$ cat src/rtl/garage_motor_driver.sv
// Motor bridge driver: braked dead-time around every energise/reversal, PWM
// soft-start ramp, limit overrun cut, travel timeout and sticky fault.
module garage_motor_driver #(
  parameter int DEAD_TIME = 50,
  parameter int RAMP_STEP = 1000,
  parameter int PWM_BITS  = 4,
  parameter int TIMEOUT   = 1500000
) (
  input  logic       CLK,
  input  logic       RST,
  input  logic       UP_M,
  input  logic       DN_M,
  input  logic       UP_Max,
  input  logic       DN_Max,
  input  logic       FAULT_CLR,
  output logic       MOT_EN,
  output logic       MOT_DIR,
  output logic       BRAKE,
  output logic       FAULT,
  output logic [2:0] dbg_state
);

  localparam logic [2:0] S_IDLE  = 3'd0;
  localparam logic [2:0] S_BRAKE = 3'd1;
  localparam logic [2:0] S_RAMP  = 3'd2;
  localparam logic [2:0] S_RUN   = 3'd3;
  localparam logic [2:0] S_FAULT = 3'd4;

  localparam int DW   = $clog2(DEAD_TIME + 1);
  localparam int SW   = $clog2(RAMP_STEP + 1);
  localparam int TW   = $clog2(TIMEOUT + 1);
  localparam int FULL = 1 << PWM_BITS;

  localparam logic [DW-1:0]     DEAD_LOAD = DW'(DEAD_TIME - 1);
  localparam logic [SW-1:0]     STEP_LAST = SW'(RAMP_STEP - 1);
  localparam logic [TW-1:0]     TRAV_LAST = TW'(TIMEOUT - 1);
  localparam logic [PWM_BITS:0] LAST_DUTY = (PWM_BITS + 1)'(FULL - 1);

  logic [2:0]          state;
  logic [DW-1:0]       dead_cnt;
  logic [SW-1:0]       step_cnt;
  logic [PWM_BITS-1:0] pwm_cnt;
  logic [PWM_BITS:0]   duty;
  logic [TW-1:0]       travel_cnt;
  logic                dir;

  logic illegal, up_ok, dn_ok, stop_travel, step_done, timed_out;

  assign illegal   = UP_M & DN_M;
  assign up_ok     = UP_M & ~DN_M & ~UP_Max;
  assign dn_ok     = DN_M & ~UP_M & ~DN_Max;
  // One test covers command drop, reversal request and overrun of the travel limit.
  assign stop_travel = dir ? ~up_ok : ~dn_ok;
  assign step_done   = (step_cnt == STEP_LAST);
  assign timed_out   = (travel_cnt == TRAV_LAST);

  always_ff @(posedge CLK) begin
    if (RST) begin
      state      <= S_IDLE;
      dead_cnt   <= '0;
      step_cnt   <= '0;
      pwm_cnt    <= '0;
      duty       <= '0;
      travel_cnt <= '0;
      dir        <= 1'b0;
    end else if (illegal) begin
      state <= S_FAULT;
      duty  <= '0;
    end else begin
      case (state)
        S_IDLE: begin
          if (up_ok | dn_ok) begin
            state    <= S_BRAKE;
            dead_cnt <= DEAD_LOAD;
          end
        end
        S_BRAKE: begin
          if (dead_cnt == '0) begin
            if (up_ok | dn_ok) begin
              state      <= S_RAMP;
              dir        <= up_ok;
              duty       <= '0;
              pwm_cnt    <= '0;
              step_cnt   <= '0;
              travel_cnt <= '0;
            end else begin
              state <= S_IDLE;
            end
          end else begin
            dead_cnt <= dead_cnt - 1'b1;
          end
        end
        S_RAMP, S_RUN: begin
          // Stopping takes precedence over the timeout on the same edge.
          if (stop_travel) begin
            state    <= S_BRAKE;
            dead_cnt <= DEAD_LOAD;
            duty     <= '0;
          end else if (timed_out) begin
            state <= S_FAULT;
            duty  <= '0;
          end else begin
            travel_cnt <= travel_cnt + 1'b1;
            pwm_cnt    <= pwm_cnt + 1'b1;
            if (state == S_RAMP) begin
              if (step_done) begin
                step_cnt <= '0;
                duty     <= duty + 1'b1;
                if (duty == LAST_DUTY) state <= S_RUN;
              end else begin
                step_cnt <= step_cnt + 1'b1;
              end
            end
          end
        end
        S_FAULT: begin
          if (FAULT_CLR & ~UP_M & ~DN_M) state <= S_IDLE;
        end
        default: state <= S_IDLE;
      endcase
    end
  end

  always_comb begin
    MOT_EN = 1'b0;
    BRAKE  = 1'b1;
    case (state)
      S_RAMP: begin
        BRAKE  = 1'b0;
        MOT_EN = ({1'b0, pwm_cnt} < duty);
      end
      S_RUN: begin
        BRAKE  = 1'b0;
        MOT_EN = 1'b1;
      end
      default: ;
    endcase
  end

  assign FAULT     = (state == S_FAULT);
  assign MOT_DIR   = dir;
  assign dbg_state = state;

endmodule

$ cat config.mk
export PLATFORM = asap7
export DESIGN_NAME = garage_motor_driver
export DESIGN_NICKNAME = d
export VERILOG_FILES = /design/src/rtl/garage_motor_driver.sv
export SDC_FILE = /design/constraint.sdc
export NUM_CORES = 1
export LEC_CHECK = 0
export BUFFER_PORTS_ARGS = -buffer_cell BUFx2_ASAP7_75t_R
export CAP_MARGIN = 15
export CORE_ASPECT_RATIO = 0.7
export CORE_MARGIN = 1.2
export CORE_UTILIZATION = 35
export CORNER = BC
export DETAILED_ROUTE_END_ITERATION = 16
export PLACE_DENSITY = 0.49
export SYNTH_ARGS = -nofsm -noshare
export SYNTH_HDL_FRONTEND = slang
export SYNTH_SLANG_ARGS = --single-unit
$ cat constraint.sdc
# times in ps, capacitances in fF
create_clock -name CLK -period 460 [get_ports CLK]
set_clock_uncertainty 20 [all_clocks]
set_input_delay 23 -clock CLK [delete_from_list [all_inputs] [get_ports CLK]]
set_output_delay 23 -clock CLK [all_outputs]
set_load 10 [all_outputs]
$ cat asap7_excerpts/config.mk
# From asap7/config.mk (excerpt)
# A value set with ?= is a default, which the design's own settings replace.
export DONT_USE_CELLS          = *x1p*_ASAP7* *xp*_ASAP7*
export DONT_USE_CELLS          += SDF* ICG*
export MIN_ROUTING_LAYER       ?= M2
export MIN_CLK_ROUTING_LAYER   ?= M4
export MAX_ROUTING_LAYER       ?= M7
$ cat asap7_excerpts/tech.lef
# From asap7/lef/asap7_tech_1x_201209.lef (excerpt)
LAYER M1
  TYPE ROUTING ;
  DIRECTION VERTICAL ;
  PITCH 0.036 ;
  WIDTH 0.018 ;
END M1
LAYER M2
  TYPE ROUTING ;
  DIRECTION HORIZONTAL ;
  WIDTH 0.018 ;
  PITCH 0.045 0.036 ;
END M2
LAYER M3
  TYPE ROUTING ;
  DIRECTION VERTICAL ;
  PITCH 0.036 ;
  WIDTH 0.018 ;
END M3
LAYER M4
  TYPE ROUTING ;
  DIRECTION HORIZONTAL ;
  PITCH 0.048 ;
  WIDTH 0.024 ;
END M4
LAYER M5
  TYPE ROUTING ;
  DIRECTION VERTICAL ;
  PITCH 0.048 ;
  WIDTH 0.024 ;
END M5
LAYER M6
  TYPE ROUTING ;
  DIRECTION HORIZONTAL ;
  PITCH 0.064 ;
  WIDTH 0.032 ;
END M6
LAYER M7
  TYPE ROUTING ;
  DIRECTION VERTICAL ;
  PITCH 0.064 ;
  WIDTH 0.032 ;
  TYPE ROUTING ;
  DIRECTION VERTICAL ;
END M7
# From asap7/lef/asap7sc7p5t_28_R_1x_220121a.lef (excerpt)
SITE asap7sc7p5t
  CLASS CORE ;
  SIZE 0.054 BY 0.270 ;
END asap7sc7p5t
$ cat asap7_excerpts/setRC.tcl
# From asap7/setRC.tcl (excerpt)
# kohm/um and fF/um, for estimates until the routed wires are extracted.
set_layer_rc -layer M2 -resistance 4.62311E-02 -capacitance 1.84542E-01
set_layer_rc -layer M3 -resistance 3.63251E-02 -capacitance 1.53955E-01
set_layer_rc -layer M4 -resistance 2.03083E-02 -capacitance 1.89434E-01
set_layer_rc -layer M5 -resistance 1.93005E-02 -capacitance 1.71593E-01
set_layer_rc -layer M6 -resistance 1.18619E-02 -capacitance 1.76146E-01
set_layer_rc -layer M7 -resistance 1.25311E-02 -capacitance 1.47030E-01
set_wire_rc -signal -resistance 3.23151E-02 -capacitance 1.73323E-01
set_wire_rc -clock -resistance 5.13971E-02 -capacitance 1.44549E-01
$ cat asap7_excerpts/cells.lib
/* An excerpt, not the whole library; the values are those that the flow read. Cells: for some kinds
   of gate, the type with the most total area after synthesis of run 1. Some cells of the worst
   setup path after synthesis of run 1 are included. Some of that path's arcs have their delay
   table, with only the index points near the path's slews and loads. Where several tables fit an
   arc's edges, the slowest sets its delay; tables that set no delay on this path are left out. All
   files have the units and conditions of the first. Other cells, attributes and tables are omitted.
   */
/* asap7/lib/NLDM/asap7sc7p5t_AO_RVT_FF_nldm_211120.lib.gz */
library (asap7sc7p5t_AO_RVT_FF_nldm_211120) {
  delay_model : table_lookup;
  capacitive_load_unit (1,ff);
  leakage_power_unit : "1pW";
  time_unit : "1ps";
  voltage_unit : "1V";
  nom_temperature : 0;
  nom_voltage : 0.77;
  operating_conditions (PVT_0P77V_0C) {
    process : 1;
    temperature : 0;
    voltage : 0.77;
  }
  lu_table_template (delay_template_7x7_x1) {
    variable_1 : input_net_transition;
    variable_2 : total_output_net_capacitance;
  }
  cell (AO32x1_ASAP7_75t_R) {
    area : 0.11664;
    pin (Y) {
      direction : output;
      function : "(A1 * A2 * A3) + (B1 * B2)";
      timing () {
        related_pin : "B2";
        timing_sense : positive_unate;
        timing_type : combinational;
        when : "(A1 * A2 * !A3 * B1)";
        cell_rise (delay_template_7x7_x1) {
          index_1 ("40, 80, 160");
          index_2 ("0.72, 1.44, 2.88");
          values ( \
            "22.0247, 24.8697, 29.5806", \
            "26.0084, 28.9293, 33.7776", \
            "30.9863, 34.1096, 39.1903" \
          );
        }
      }
    }
    pin (A1) {
      direction : input;
      capacitance : 0.555933;
    }
    pin (A2) {
      direction : input;
      capacitance : 0.469737;
    }
    pin (A3) {
      direction : input;
      capacitance : 0.517448;
    }
    pin (B1) {
      direction : input;
      capacitance : 0.485909;
    }
    pin (B2) {
      direction : input;
      capacitance : 0.443089;
    }
  }
}
/* asap7/lib/NLDM/asap7sc7p5t_INVBUF_RVT_FF_nldm_220122.lib.gz */
library (asap7sc7p5t_INVBUF_RVT_FF_nldm_211120) {
  lu_table_template (delay_template_7x7_x1) {
    variable_1 : input_net_transition;
    variable_2 : total_output_net_capacitance;
  }
  cell (BUFx2_ASAP7_75t_R) {
    area : 0.0729;
    pin (Y) {
      direction : output;
      function : "A";
      timing () {
        related_pin : "A";
        timing_sense : positive_unate;
        timing_type : combinational;
        cell_fall (delay_template_7x7_x1) {
          index_1 ("5, 10");
          index_2 ("2.88, 5.76, 11.52");
          values ( \
            "15.6055, 19.421, 26.363", \
            "17.2451, 21.0313, 27.9712" \
          );
        }
      }
    }
    pin (A) {
      direction : input;
      capacitance : 0.577042;
    }
  }
  cell (INVx1_ASAP7_75t_R) {
    area : 0.04374;
    leakage_power () {
      value : 32.6162;
    }
    pin (Y) {
      direction : output;
      function : "!A";
      timing () {
        related_pin : "A";
        timing_sense : negative_unate;
        timing_type : combinational;
        cell_rise (delay_template_7x7_x1) {
          index_1 ("10, 20");
          index_2 ("2.88, 5.76, 11.52");
          values ( \
            "12.5882, 20.1878, 35.2695", \
            "16.0743, 23.6779, 38.7117" \
          );
        }
        cell_fall (delay_template_7x7_x1) {
          index_1 ("10, 20, 40");
          index_2 ("11.52, 23.04, 46.08");
          values ( \
            "31.2557, 57.8164, 110.967", \
            "34.4354, 61.0358, 114.182", \
            "40.9069, 67.4718, 120.526" \
          );
        }
      }
    }
    pin (A) {
      direction : input;
      capacitance : 0.683716;
    }
  }
}
/* asap7/lib/NLDM/asap7sc7p5t_OA_RVT_FF_nldm_211120.lib.gz */
library (asap7sc7p5t_OA_RVT_FF_nldm_211120) {
  lu_table_template (delay_template_7x7_x1) {
    variable_1 : input_net_transition;
    variable_2 : total_output_net_capacitance;
  }
  cell (OA21x2_ASAP7_75t_R) {
    area : 0.10206;
    pin (Y) {
      direction : output;
      function : "(A1 * B) + (A2 * B)";
      timing () {
        related_pin : "B";
        timing_sense : positive_unate;
        timing_type : combinational;
        when : "(A1 * !A2)";
        cell_rise (delay_template_7x7_x1) {
          index_1 ("5, 10, 20");
          index_2 ("1.44, 2.88");
          values ( \
            "16.2206, 18.7715", \
            "17.1387, 19.688", \
            "18.9316, 21.4773" \
          );
        }
      }
    }
    pin (A1) {
      direction : input;
      capacitance : 0.618357;
    }
    pin (A2) {
      direction : input;
      capacitance : 0.64849;
    }
    pin (B) {
      direction : input;
      capacitance : 0.636321;
    }
  }
  cell (OAI21x1_ASAP7_75t_R) {
    area : 0.11664;
    leakage_power () {
      value : 91.5746;
    }
    pin (Y) {
      direction : output;
      function : "(!A1 * !A2) + (!B)";
    }
    pin (A1) {
      direction : input;
      capacitance : 1.23921;
    }
    pin (A2) {
      direction : input;
      capacitance : 1.07892;
    }
    pin (B) {
      direction : input;
      capacitance : 1.37889;
    }
  }
}
/* asap7/lib/NLDM/asap7sc7p5t_SIMPLE_RVT_FF_nldm_211120.lib.gz */
library (asap7sc7p5t_SIMPLE_RVT_FF_nldm_250407) {
  lu_table_template (delay_template_7x7) {
    variable_1 : input_net_transition;
    variable_2 : total_output_net_capacitance;
  }
  cell (AND2x2_ASAP7_75t_R) {
    area : 0.08748;
    pin (Y) {
      direction : output;
      function : "(A * B)";
      timing () {
        related_pin : "A";
        timing_sense : positive_unate;
        timing_type : combinational;
        cell_fall (delay_template_7x7) {
          index_1 ("40, 80");
          index_2 ("1.44, 2.88, 5.76");
          values ( \
            "25.0816, 27.4386, 31.3662", \
            "32.54, 35.0937, 39.1746" \
          );
        }
      }
    }
    pin (A) {
      direction : input;
      capacitance : 0.565527;
    }
    pin (B) {
      direction : input;
      capacitance : 0.577011;
    }
  }
  cell (AND3x1_ASAP7_75t_R) {
    area : 0.08748;
    cell_leakage_power : 64.4823;
    leakage_power () {
      value : 64.4823;
    }
    pin (Y) {
      direction : output;
      function : "(A * B * C)";
    }
    pin (A) {
      direction : input;
      capacitance : 0.653322;
    }
    pin (B) {
      direction : input;
      capacitance : 0.612447;
    }
    pin (C) {
      direction : input;
      capacitance : 0.645417;
    }
  }
  cell (OR3x1_ASAP7_75t_R) {
    area : 0.08748;
    cell_leakage_power : 72.8067;
    leakage_power () {
      value : 72.8067;
    }
    pin (Y) {
      direction : output;
      function : "(A) + (B) + (C)";
    }
    pin (A) {
      direction : input;
      capacitance : 0.653695;
    }
    pin (B) {
      direction : input;
      capacitance : 0.613187;
    }
    pin (C) {
      direction : input;
      capacitance : 0.646268;
    }
  }
}
/* asap7/lib/NLDM/asap7sc7p5t_SEQ_RVT_FF_nldm_220123.lib */
library (asap7sc7p5t_SEQ_RVT_FF_nldm_220123) {
  lu_table_template (delay_template_7x7) {
    variable_1 : input_net_transition;
    variable_2 : total_output_net_capacitance;
  }
  cell (DFFHQNx1_ASAP7_75t_R) {
    area : 0.2916;
    leakage_power () {
      value : 150.698;
    }
    pin (QN) {
      direction : output;
      function : "IQN";
      timing () {
        related_pin : "CLK";
        timing_sense : non_unate;
        timing_type : rising_edge;
        cell_rise (delay_template_7x7) {
          index_1 ("5, 10, 20");
          index_2 ("1.44, 2.88, 5.76");
          values ( \
            "37.0862, 42.5329, 51.6495", \
            "38.6193, 44.0722, 53.2093", \
            "41.225, 46.6707, 55.7888" \
          );
        }
      }
    }
    pin (CLK) {
      direction : input;
      capacitance : 0.52201;
    }
    pin (D) {
      direction : input;
      capacitance : 0.62135;
    }
    ff (IQN,IQNN) {
      clocked_on : "CLK";
      next_state : "!D";
    }
  }
}
# Word level (Yosys, flattened, before mapping)
# Cells that the tools add are included.
# W data, S select, Z words.
[classes]
n_addsub = 5
multipliers = 0
n_div = 0
n_lt_le_gt_ge = 1
eq_ne = 25
shift = 0
mux = 42
n_bitwise = 15
n_reduce_logical = 13
[ops]
columns = ["operator", "n"]
rows = [
  ["$mux W21", 4],
  ["$mux W10", 6],
  ["$pmux W21 S2", 1],
  ["$mux W5", 6],
  ["$mux W3", 9],
  ["$add A21 B1 Y21 const B", 1],
  ["$eq A21 B21 Y1 const B", 1],
  ["$pmux W10 S2", 1],
  ["$mux W6", 3],
  ["$pmux W6 S3", 1],
  ["$reduce_and A6 Y1", 3],
  ["$mux W4", 4],
  ["$ne A5 B1 Y1 const B", 3],
  ["$ne A2 B2 Y1 const B", 6],
  ["$ne A4 B1 Y1 const B", 3],
  ["$pmux W3 S4", 1],
  ["$add A10 B1 Y10 const B", 1],
  ["$eq A10 B10 Y1 const B", 1],
  ["$pmux W5 S2", 1],
  ["$reduce_and A5 Y1", 2],
  ["$pmux W4 S2", 1],
  ["$and A1 B1 Y1", 7],
  ["$not A1 Y1", 7],
  ["$reduce_and A7 Y1", 1],
  ["other kinds (21)", 27],
]
[word_totals]
register_bits = 50
latch_bits = 0
mem_bits_rw = 0
rom_bits = 0
mem_count = 0

# Longest topological paths before layout
# Gate-level depths: netlist of run 1.
[logic_depth]
depth_word = 8
ltp_mapped = 8

# Least setup slack after synthesis of run 1
# OpenSTA, ideal clock, no wires.
[synth_path]
path_type = "register to register"
from = "register state[1] (netlist: dbg_state[1])"
to = "register duty[2]"
setup_ps = 15.0
t_arrival_ps = 238.1
t_required_ps = 425.0
slack_ps = 186.9
path_stages_with_launch = 8
n_path_buf = 1
cell_sequence = "DFFHQNx1 -> INVx1 -> AND2x2 -> BUFx2 -> INVx1 -> AO32x1 -> AO221x1 -> OA21x2"
[synth_via]
elab_chain_len = 4
elab_cells_between_ends = 11
[synth_lines]
columns = ["element", "line_no", "source"]
rows = [
  ["start, declared", "39", "logic [2:0] state;"],
  ["start signal, assigned", "59", "state <= S_IDLE;"],
  ["start signal, assigned", "67", "state <= S_FAULT;"],
  ["start signal, assigned", "73", "state <= S_BRAKE;"],
  ["$eq A3 B2 Y1 (on tied branches)", "70, 105", ""],
  ["$reduce_or A2 Y1 (no source line)", "--", ""],
  ["$ne A4 B1 Y1 (no source line) / $reduce_bool A2 Y1 (equally long branches)", "--", ""],
  ["$reduce_and A5 Y1 (no source line)", "--", ""],
  ["end signal, assigned", "108", "duty <= duty + 1'b1;"],
  ["end, declared", "43", "logic [PWM_BITS:0] duty;"],
]
# Parallel ways exist; a longest one is shown, timed or not.
# A chain may end at the register's enable or synchronous reset.

# Worst setup path after layout of run 1
[layout_path]
from = "register travel_cnt[17]"
to = "register travel_cnt[1]"
[layout_via]
elab_chain_len = 3
[layout_lines]
columns = ["element", "line_no", "source"]
rows = [
  ["start, declared", "44", "logic [TW-1:0] travel_cnt;"],
  ["start signal, assigned", "103", "travel_cnt <= travel_cnt + 1'b1;"],
  ["$eq A21 B21 Y1", "55", "assign timed_out = (travel_cnt == TRAV_LAST);"],
  ["$ne A2 B2 Y1 (no source line)", "--", ""],
  ["$reduce_and A6 Y1 (no source line)", "--", ""],
]
# No other way between the ends.

# Use of the excerpt's cells after synthesis of run 1
[synth_cells_by_type]
columns = ["cell_type", "n", "total_area_um2"]
rows = [
  ["DFFHQNx1", 50, 14.580],
  ["OR3x1", 31, 2.712],
  ["OAI21x1", 22, 2.566],
  ["AND3x1", 25, 2.187],
  ["INVx1", 49, 2.143],
  ["AND2x2", 19, 1.662],
  ["OA21x2", 16, 1.633],
  ["AO32x1", 9, 1.050],
  ["BUFx2", 13, 0.948],
  ["types not in the excerpt (23)", 126, 13.895],
  ["total", 360, 43.376],
]

# Worst setup path after synthesis of run 1, arc by arc
# OpenSTA, ideal clock, no wires.
[synth_launch]
path_type = "register to register"
launch_clock_arrival_ps = 0.0
[synth_path_arcs]
columns = ["cell_type", "arc", "edges", "input_slew_ps", "fanout", "load_fF", "cell_delay_ps", "out_arrival_ps"]
rows = [
  ["DFFHQNx1", "CLK -> QN", "rise -> rise", 0.0, 4, 2.46, 39.4, 39.4],
  ["INVx1", "A -> Y", "rise -> fall", 23.4, 7, 14.37, 42.1, 81.5],
  ["AND2x2", "A -> Y", "fall -> fall", 72.1, 2, 1.21, 30.7, 112.2],
  ["BUFx2", "A -> Y", "fall -> fall", 9.0, 10, 5.98, 21.0, 133.2],
  ["INVx1", "A -> Y", "fall -> rise", 17.8, 2, 10.44, 35.1, 168.3],
  ["AO32x1", "B2 -> Y", "rise -> rise", 63.7, 5, 2.69, 31.4, 199.7],
  ["AO221x1", "A2 -> Y", "rise -> rise", 22.0, 1, 0.64, 22.7, 222.4],
  ["OA21x2", "B -> Y", "rise -> rise", 9.9, 1, 0.62, 15.7, 238.1],
]
[synth_path_end]
t_arrival_ps = 238.1
t_required_ps = 425.0
slack_ps = 186.9

==> results.json, run 1 <==
{
  "routedLengthm2_um": 454,
  "dieWidth_um": 15.71,
  "post-layout-total-power_uw": 339.2,
  "drtIter0Drc": 96,
  "combinational_fraction_of_design_power": 0.172,
  "peakVddDrop_mv": 1.644,
  "post-dp-hpwl_um": 615.9,
  "netlist_top_cells_area": "DFFHQNx1_ASAP7_75t_R 34%, OR3x1_ASAP7_75t_R 6.3%, OAI21x1_ASAP7_75t_R 5.9%",
  "m4_wirelength_um": 56,
  "antenna-diode-count": 0,
  "drive_above_1_share": 0.2695,
  "outcome": "completed",
  "gp_congestion": 0.5439,
  "route.detailed.wl_per_inst_um": 2.023,
  "place.port_buffers": 13,
  "floorplan.initialDensity": 0.3680,
  "synth.cell_area_um2": 43.38,
  "worst_setup_path_end_kind": "flop",
  "setup_viol": 0,
  "pre_cts_setup_slack_ps": 127.3,
  "power_report.internal_total_uw": 244.8,
  "critical_path.startpoint_type": "flop",
  "wire_length_of_the_first_global_routing_pass_mm": 1.434,
  "synthToLayoutAreaGrowth_pct": 6.856,
  "required_ps": 483,
  "clk-insertion-delay-late_ps": 44,
  "fin_crit_sh": 0.7108,
  "cts_tree": "built",
  "nets": 378,
  "clk_path_buf_depth": 2,
  "cts-root-buf": "BUFx4_ASAP7_75t_R",
  "timing.hold.worst.start": "UP_M",
  "hold_path.class": "in2reg",
  "post_synth.cell_area_avg_um2": 0.1205,
  "grt_setup_unrepaired": "no",
  "ys_seq_elements": 50,
  "hold-worst-slack_ps": 7.059,
  "criticalPathCategory": "reg2reg",
  "cp_max_fo": 22,
  "postRouteAntennaNets": 0,
  "floorplan.rows": 33,
  "synth-warning-count": 1,
  "htree_levels": 2,
  "fin_tns_setup_ps": 0,
  "synthesis.nets": 367,
  "fp.dieArea_um2": 184.0,
  "most_area_hungry_cell_type_in_the_yosys_netlist": "DFFHQNx1_ASAP7_75t_R",
  "synthDistinctLibCells": 32,
  "post_synth_inst_count": 360,
  "post_drt_via_cell_ratio": 7.593,
  "floorplan.core_area_um2": 117.9,
  "timing.fmax_mhz": 3058,
  "placed_cells": 423,
  "synth_sequential_area_ratio": 0.3361,
  "num-fill-cells": 574,
  "layout_common_cells": "50 x DFFHQNx1_ASAP7_75t_R, 49 x INVx1_ASAP7_75t_R, 31 x OR3x1_ASAP7_75t_R, 25 x AND3x1_ASAP7_75t_R, 22 x OAI21x1_ASAP7_75t_R",
  "cts_buffers": 5,
  "critical_path.startpoint": "travel_cnt[17]",
  "fin_ws_ps": 133.0,
  "synth.top_cell.area_share": 0.3361,
  "layout_commonest_cell": "DFFHQNx1_ASAP7_75t_R",
  "remaining_drc_errors": 0,
  "slew_viol_final": 0,
  "grt_start_max_net_pins": 24,
  "cts.reportedPaths.clkPinSlew_ps": 21,
  "die-height_um": 11.71,
  "crit-reg2reg-launch": "travel_cnt[17]",
  "num_io_pins": 14,
  "stdcell_count": 437,
  "cellLeakagePower_uw": 0.02863,
  "post_cts.resized_instances": 0,
  "wirelength_um": 884,
  "timing.slew.headroom": 0.5668,
  "first_pass_iters": 4,
  "hold_viol": 0,
  "grt_pass1_vias": 2951,
  "via_count": 3318,
  "grt_remaining_overflow": 0,
  "clock_power_share": 0.326,
  "grt_usage": 0.05965,
  "power_per_cell_area_nw_per_um2": 7317,
  "m3RoutedLength_um": 362,
  "power.share.sequential": 0.502,
  "timing.critical_path.arrival_ps": 350,
  "psw_uw": 94.38,
  "worst_slew_pin_slew_ps": 138.6,
  "finalCriticalPeriod_ps": 327.0,
  "p_sw_frac": 0.2783,
  "cts_num_sinks": 50,
  "max-cap-violations": 0
}
## critical path, stage by stage (launching register included)
cell	delay [ps]
DFFHQNx1_ASAP7_75t_R	50
OR4x1_ASAP7_75t_R	31
OR5x1_ASAP7_75t_R	32
OR4x1_ASAP7_75t_R	48
AOI22x1_ASAP7_75t_R	71
BUFx3_ASAP7_75t_R	36
OAI21x1_ASAP7_75t_R	8
OA211x2_ASAP7_75t_R	27
## power groups by stage
stage	clock [µW]	combinational, µW	sequential [µW]
after floorplan	0	52.2	175
after global placement	0	57.1	177
after detailed placement	0	56.9	177
after CTS	112	58.4	170
after global routing	118	61.3	171
final	110	58.3	170
## stage by stage
step | util | area [µm²]
CTS | 0.3932 | 46.35
detailed placement | 0.3806 | 44.86
global route | 0.3932 | 46.35
global placement | 0.3806 | 44.86
finish | 0.3932 | 46.35
floorplan | - | 43.38
## synth_stat cells, drive strengths merged
| master | number |
|---|---|
| AOI22 | 1 |
| AND2 | 19 |
| XNOR2 | 1 |
| NOR2 | 13 |
| BUF | 18 |
| MAJ | 3 |
| AO21 | 17 |
| AND4 | 5 |
| DFFHQN | 50 |
| OA21 | 16 |
| OR5 | 5 |
| OAI21 | 22 |
| AO221 | 1 |
| AND5 | 3 |
| OR4 | 17 |
| NAND3 | 1 |
| AOI211 | 3 |
| AND3 | 25 |
| OA211 | 13 |
| OR2 | 8 |
| INV | 50 |
| OR3 | 31 |
| NAND2 | 8 |
| AO22 | 2 |
| AO32 | 9 |
| AO33 | 7 |
| AOI21 | 10 |
| AO31 | 2 |
## state kept, by name, indices dropped and copies added, names as in the netlist
name,cells
travel_cnt,21
dbg_state,3
step_cnt,10
pwm_cnt,4
duty,5
MOT_DIR,1
dead_cnt,6
## logic make-up after synthesis
family,count (synthesis),synth area share
simple gates,135,0.2881
xor+xnor,1,0.003697
fa+ha+maj,3,0.009076
buf+inv,68,0.08672
compound gates,103,0.2763
flops,50,0.3361
## final timing paths
path | to | slack (ps) | cells after the start
worst min register to register | travel_cnt[12] | 21 | 1
worst max-delay path | travel_cnt[1] | 133 | 7
worst max register to register | travel_cnt[1] | 133 | 7
worst min-delay path | dbg_state[2] | 7 | 5
## repair_timing
action / CTS / global route
endpoints found under the hold margin: 8 / 0
hold buffers: 7 / 0
setup buffers: 0 / 0
## per-layer routing
layer  GRT usage  vias to the layer above  share of wire
M1             -                     1325              -
M2        0.1644                     1835           0.51
M5       0.01156                        0          0.012
M3       0.09782                      143           0.41
M4       0.01777                       15          0.063
M6             0                        0              0
M7             0                        -              0
## cell type report
| type | instances | area [µm²] | area share |
|---|---|---|---|
| Clock buffer | 7 | 0.9769 | 0.02108 |
| Inverter | 50 | 2.202 | 0.04750 |
| Sequential cell | 50 | 14.58 | 0.3146 |
| Tap cell | 66 | 1.925 | 0.04152 |
| Timing Repair Buffer | 22 | 1.633 | 0.03523 |
| Multi-Input combinational cell | 242 | 25.03 | 0.5401 |
Power figures use the tool's default switching activity.
==> run 2: changes to the inputs <==
Settings changed: PLACE_DENSITY 0.49 to 0.51.
Clock period 460 ps to 290 ps, I/O delays scaled along.
==> run 2 against run 1 <==
- sequential share of layout area is 0.65 points lower
- largest cell class unchanged
- cell count is 3.2% higher
- clock power is 21% higher
==> results.json, run 2 (synthesis gave the netlist of run 1 again) <==
{
  "outcome": "completed",
  "grt_usage": 0.05967,
  "critical_path.max_stage_delay_ps": 46,
  "die-height_um": 11.71,
  "layout_commonest_cell": "DFFHQNx1_ASAP7_75t_R",
  "num_io_pins": 14,
  "timing.slew.headroom": 0.6484,
  "place.port_buffers": 13,
  "hold_path.class": "in2reg",
  "cts_buffers": 5,
  "htree_levels": 2,
  "fin_ws_ps": 14.84,
  "grt_setup_unrepaired": "no",
  "cts.reportedPaths.clkPinSlew_ps": 20,
  "cts-root-buf": "BUFx4_ASAP7_75t_R",
  "fin_tns_setup_ps": 0,
  "wirelength_um": 881,
  "floorplan.initialDensity": 0.3680,
  "crit_path_frequent_cell": "OR4x1_ASAP7_75t_R",
  "grt_remaining_overflow": 0,
  "largest_registers": "travel_cnt x21, step_cnt x10, dead_cnt x6",
  "grt_start_max_net_pins": 37,
  "max_flop_register": "travel_cnt",
  "antenna-diode-count": 0,
  "remaining_drc_errors": 0,
  "power_per_cell_area_nw_per_um2": 10550,
  "timing.critical_path.arrival_ps": 293,
  "timing.fmax_mhz": 3634,
  "cp_max_fo": 36,
  "finalInstanceArea_um2": 47.33,
  "post-layout-total-power_uw": 499.3,
  "slew_viol_final": 0,
  "synthToLayoutAreaGrowth_pct": 9.108,
  "route.detailed.wl_per_inst_um": 1.953,
  "max-cap-violations": 0,
  "critical_path.startpoint_type": "flop",
  "wire_length_of_the_first_global_routing_pass_mm": 1.452,
  "cts_num_sinks": 50,
  "critical_path.slowest_cell": "DFFHQNx1_ASAP7_75t_R",
  "drive_above_1_share": 0.2961,
  "cts_tree": "built",
  "gp_congestion": 0.5455,
  "peakVddDrop_mv": 2.930,
  "cellLeakagePower_uw": 0.03024,
  "path_cells": "OR4x1 -> OR5x1 -> OR4x1 -> AOI22x1 -> BUFx6f -> OR3x1 -> OA211x2",
  "layout_common_cells": "50 x DFFHQNx1_ASAP7_75t_R, 49 x INVx1_ASAP7_75t_R, 31 x OR3x1_ASAP7_75t_R, 25 x AND3x1_ASAP7_75t_R, 23 x BUFx2_ASAP7_75t_R",
  "worst_slew_pin_slew_ps": 112.5,
  "via_count": 3338,
  "hold_viol": 0,
  "pre_cts_setup_slack_ps": 16.14,
  "required_ps": 308,
  "dieWidth_um": 15.71,
  "clk_path_buf_depth": 2,
  "largest_register_ff_count": 21,
  "floorplan.core_area_um2": 117.9,
  "criticalPathCategory": "reg2reg",
  "drtIter0Drc": 117,
  "setup_viol": 0,
  "fp.dieArea_um2": 184.0,
  "clk-insertion-delay-late_ps": 44,
  "grt_pass1_vias": 3027,
  "floorplan.rows": 33,
  "worst_setup_path_end_kind": "flop",
  "post-dp-hpwl_um": 625.9,
  "nets": 393,
  "fin_crit_sh": 0.9488,
  "finalCriticalPeriod_ps": 275.2,
  "postRouteAntennaNets": 0,
  "first_pass_iters": 3,
  "detailed_place.area_um2": 45.97,
  "post_drt_via_cell_ratio": 7.401
}
[run 2: final timing paths]
kind / cells after the start / start / end / slack, ps
setup / recovery: 7 / travel_cnt[18] / travel_cnt[16] / 15
hold / removal: 5 / UP_M / dbg_state[0] / 2
setup reg to reg: 7 / travel_cnt[18] / travel_cnt[16] / 15
hold reg to reg: 1 / travel_cnt[12] / travel_cnt[12] / 22
[run 2: through the flow]
step	cells	util	hold WS [ps]
after floorplan	360	-	13.73
after global placement	435	0.3900	21.29
after detailed placement	435	0.3900	21.35
after CTS	451	0.4015	0.6050
after global routing	451	0.4015	2.411
final	451	0.4015	2.094
[run 2: layer usage]
layer / vias to the layer above / wire length (µm) / GRT usage
M7: - / 0 / 0
M6: 0 / 0 / 0
M5: 0 / 12 / 0.01133
M4: 12 / 66 / 0.01691
M3: 158 / 352 / 0.09849
M2: 1814 / 449 / 0.1645
M1: 1354 / - / -
[run 2: where the power goes]
part	switching (µW)	internal, µW
sequential	3.82	265
clock	83.3	50.2
combinational	59.5	37.9
total	147	353
[run 2: area by class of cell]
type	count	area, µm²
inverter	50	2.202
clock buffer	6	0.6269
multi-input combinational	242	25.03
sequential	50	14.58
tap	66	1.925
fill	613	70.55
timing repair buffer	37	2.960
[run 2: timing repair]
| item | CTS | global route |
|---|---|---|
| hold endpoints to repair | 9 | 0 |
| setup buffers | 0 | 0 |
| resized for setup | 0 | 0 |
| hold buffers | 10 | 0 |
[run 2: worst max-delay path: cells and delay by family, from the launching register on]
family	cells	cell delay, ps
AOI/OAI and AO/OA	2	39
DFF	1	46
and+or+nand+nor	4	128
buffers and inverters	1	27
==> run 3: changes to the inputs <==
Settings changed: CORE_ASPECT_RATIO 0.7 to default.
Clock period 290 ps to 240 ps, I/O delays scaled along.
==> run 3 against run 2 <==
- the run now ends with negative setup slack unresolved
- non-clock buffer count is 54 higher
- final area increased by 14%
- cell count is 16% higher
- global-route usage increased by 0.30 points
- clock power grew 48%
- sequential power is 21% higher
- critical path type unchanged
- largest cell class unchanged
- highest routed layer unchanged
==> results.json, run 3 (synthesis gave the netlist of run 1 again) <==
{
  "fp.dieArea_um2": 183.1,
  "failing_checks": "negative setup slack",
  "clock_power_share": 0.301,
  "hold_viol": 0,
  "critical_path.startpoint_type": "flop",
  "power.share.sequential": 0.494,
  "criticalPathCategory": "reg2reg",
  "routedLengthm2_um": 383,
  "fin_crit_sh": 1.070,
  "critical_path.max_stage_delay_ps": 46,
  "outcome": "finished with violations",
  "remaining_drc_errors": 0,
  "grt_start_max_net_pins": 24,
  "grt_pass1_vias": 3308,
  "required_ps": 258,
  "wirelength_um": 909,
  "slew_viol_final": 0,
  "hold_path.class": "in2reg",
  "clk_path_buf_depth": 2,
  "finalCriticalPeriod_ps": 256.9,
  "critical_path.slowest_cell": "DFFHQNx1_ASAP7_75t_R",
  "layout_common_cells": "52 x BUFx3_ASAP7_75t_R, 49 x DFFHQNx1_ASAP7_75t_R, 45 x INVx1_ASAP7_75t_R, 30 x OR3x1_ASAP7_75t_R",
  "timing.fmax_mhz": 3893,
  "setup_viol": 34,
  "layout_commonest_cell": "BUFx3_ASAP7_75t_R",
  "largest_registers": "travel_cnt x21, step_cnt x10, dead_cnt x6",
  "grt_setup_unrepaired": "yes",
  "num_io_pins": 14,
  "power_report.internal_total_uw": 472.3,
  "r2r_end": "step_cnt[2]",
  "floorplan.rows": 40,
  "path_cells": "OR4x1 -> OR5x1 -> OR4x1 -> BUFx6f -> AOI21x1 -> BUFx6f -> OR3x1 -> AO33x2",
  "synthToLayoutAreaGrowth_pct": 24.20,
  "peakVddDrop_mv": 6.560,
  "postRouteAntennaNets": 0,
  "nets": 447,
  "psw_uw": 183.2,
  "die-height_um": 13.53,
  "r2r.worst_path.cells": 8,
  "worst_slew_pin_slew_ps": 110.2,
  "cts_buffers": 5,
  "global_route.peak_usage_layer": "M2",
  "max_flop_register": "travel_cnt",
  "cp_max_fo": 10,
  "worst_setup_path_end_kind": "flop",
  "route.detailed.wl_per_inst_um": 1.745,
  "post_drt_via_cell_ratio": 6.787,
  "combinational_fraction_of_design_power": 0.206,
  "grt_remaining_overflow": 0,
  "m4_wirelength_um": 61,
  "timing.slew.headroom": 0.6556,
  "worstHoldPathCells": 7,
  "hold-path-endpoint": "dbg_state[2]",
  "m3RoutedLength_um": 448,
  "largest_register_ff_count": 21,
  "first_pass_iters": 4,
  "p_sw_frac": 0.2795,
  "grt.m2_usage": 0.1451,
  "crit-reg2reg-launch": "travel_cnt[15]",
  "cts_tree": "built",
  "antenna-diode-count": 0,
  "post-dp-hpwl_um": 636.8,
  "cts.reportedPaths.clkPinSlew_ps": 22,
  "clk-insertion-delay-late_ps": 45,
  "fin_ws_ps": -16.90,
  "htree_levels": 2,
  "timing.hold.worst.start": "FAULT_CLR",
  "rrSetupSlack_ps": -17,
  "drive_above_1_share": 0.3991,
  "timing.critical_path.arrival_ps": 275,
  "post-layout-total-power_uw": 655.6,
  "cellLeakagePower_uw": 0.04077,
  "grt_use_m3": 0.1229,
  "floorplan.core_area_um2": 119.6,
  "grt_usage": 0.06271,
  "gp_congestion": 0.5275,
  "via_count": 3536,
  "wire_length_of_the_first_global_routing_pass_mm": 1.509,
  "grt.m4_usage": 0.01903,
  "place.port_buffers": 13,
  "drtIter0Drc": 102,
  "hold-worst-slack_ps": 3.166,
  "dieWidth_um": 13.53,
  "power_per_cell_area_nw_per_um2": 12170,
  "cts-root-buf": "BUFx4_ASAP7_75t_R",
  "max-cap-violations": 0,
  "cts_num_sinks": 50,
  "floorplan.initialDensity": 0.3628
}
## run 3: cell count changes in the layout (fill, tap and decap cells not counted), moves of 2 or more
| cell | previous run | this run |
|---|---|---|
| BUFx12f_ASAP7_75t_R | 0 | 2 |
| BUFx2_ASAP7_75t_R | 23 | 25 |
| BUFx3_ASAP7_75t_R | 13 | 52 |
| BUFx6f_ASAP7_75t_R | 1 | 12 |
| INVx1_ASAP7_75t_R | 49 | 45 |
| INVx2_ASAP7_75t_R | 1 | 4 |
## run 3: through the flow
stage	setup slack, ps	utilization	area [µm²]	setup TNS, ps	cells
floorplan	-19.78	-	43.57	-345.7	360
global placement	-17.74	0.4194	50.14	-352.3	488
detailed placement	-19.93	0.4194	50.14	-455.3	488
CTS	-17.53	0.4417	52.81	-430.7	515
global route	-21.70	0.4506	53.87	-527.8	521
finish	-16.90	0.4506	53.87	-333.6	521
## run 3: layout make-up
class | instances | area, µm²
Clock buffer | 8 | 0.9331
Sequential cell | 50 | 14.59
Inverter | 50 | 2.274
Tap cell | 80 | 2.333
Timing Repair Buffer | 91 | 8.690
Fill cell | 614 | 65.68
Multi-Input combinational cell | 242 | 25.05
## run 3: worst max-delay path by stage
stage | cells past startpoint | start | slack (ps) | to
after floorplan | 8 | travel_cnt[14] | -20 | travel_cnt[8]
after global placement | 8 | travel_cnt[15] | -18 | step_cnt[3]
after detailed placement | 8 | travel_cnt[15] | -20 | step_cnt[4]
after CTS | 8 | travel_cnt[15] | -18 | step_cnt[2]
after global routing | 8 | travel_cnt[15] | -22 | step_cnt[4]
final | 8 | travel_cnt[15] | -17 | step_cnt[2]
## run 3: power groups by stage
stage	registers [µW]	clock network [µW]	logic (µW)
2_1_floorplan	336	0	101
3_3_place_gp	337	0	124
3_5_place_dp	337	0	124
4_1_cts	324	202	131
5_1_grt	324	212	140
6_report	324	197	135
## run 3: critical path: cells and delay by family, from the launching register on
kind,cells,cell delay (ps)
AOI/OAI and AO/OA,2,38
DFF,1,46
and+or+nand+nor,4,104
buffers and inverters,2,38
## run 3: routing by layer
metal,vias to the layer above,part of all wire
M1,1464,-
M2,1924,0.42
M3,137,0.49
M4,11,0.067
M5,0,0.018
M6,0,0
M7,-,0
## run 3: what timing repair did
action / 4_1_cts / 5_1_grt
setup endpoints to repair: 38 / 42
hold buffers: 12 / 0
gates resized for setup: 12 / 10
gates cloned: 3 / 1
setup buffers: 4 / 6
hold endpoints to repair: 15 / 0
pin swaps: 12 / 12
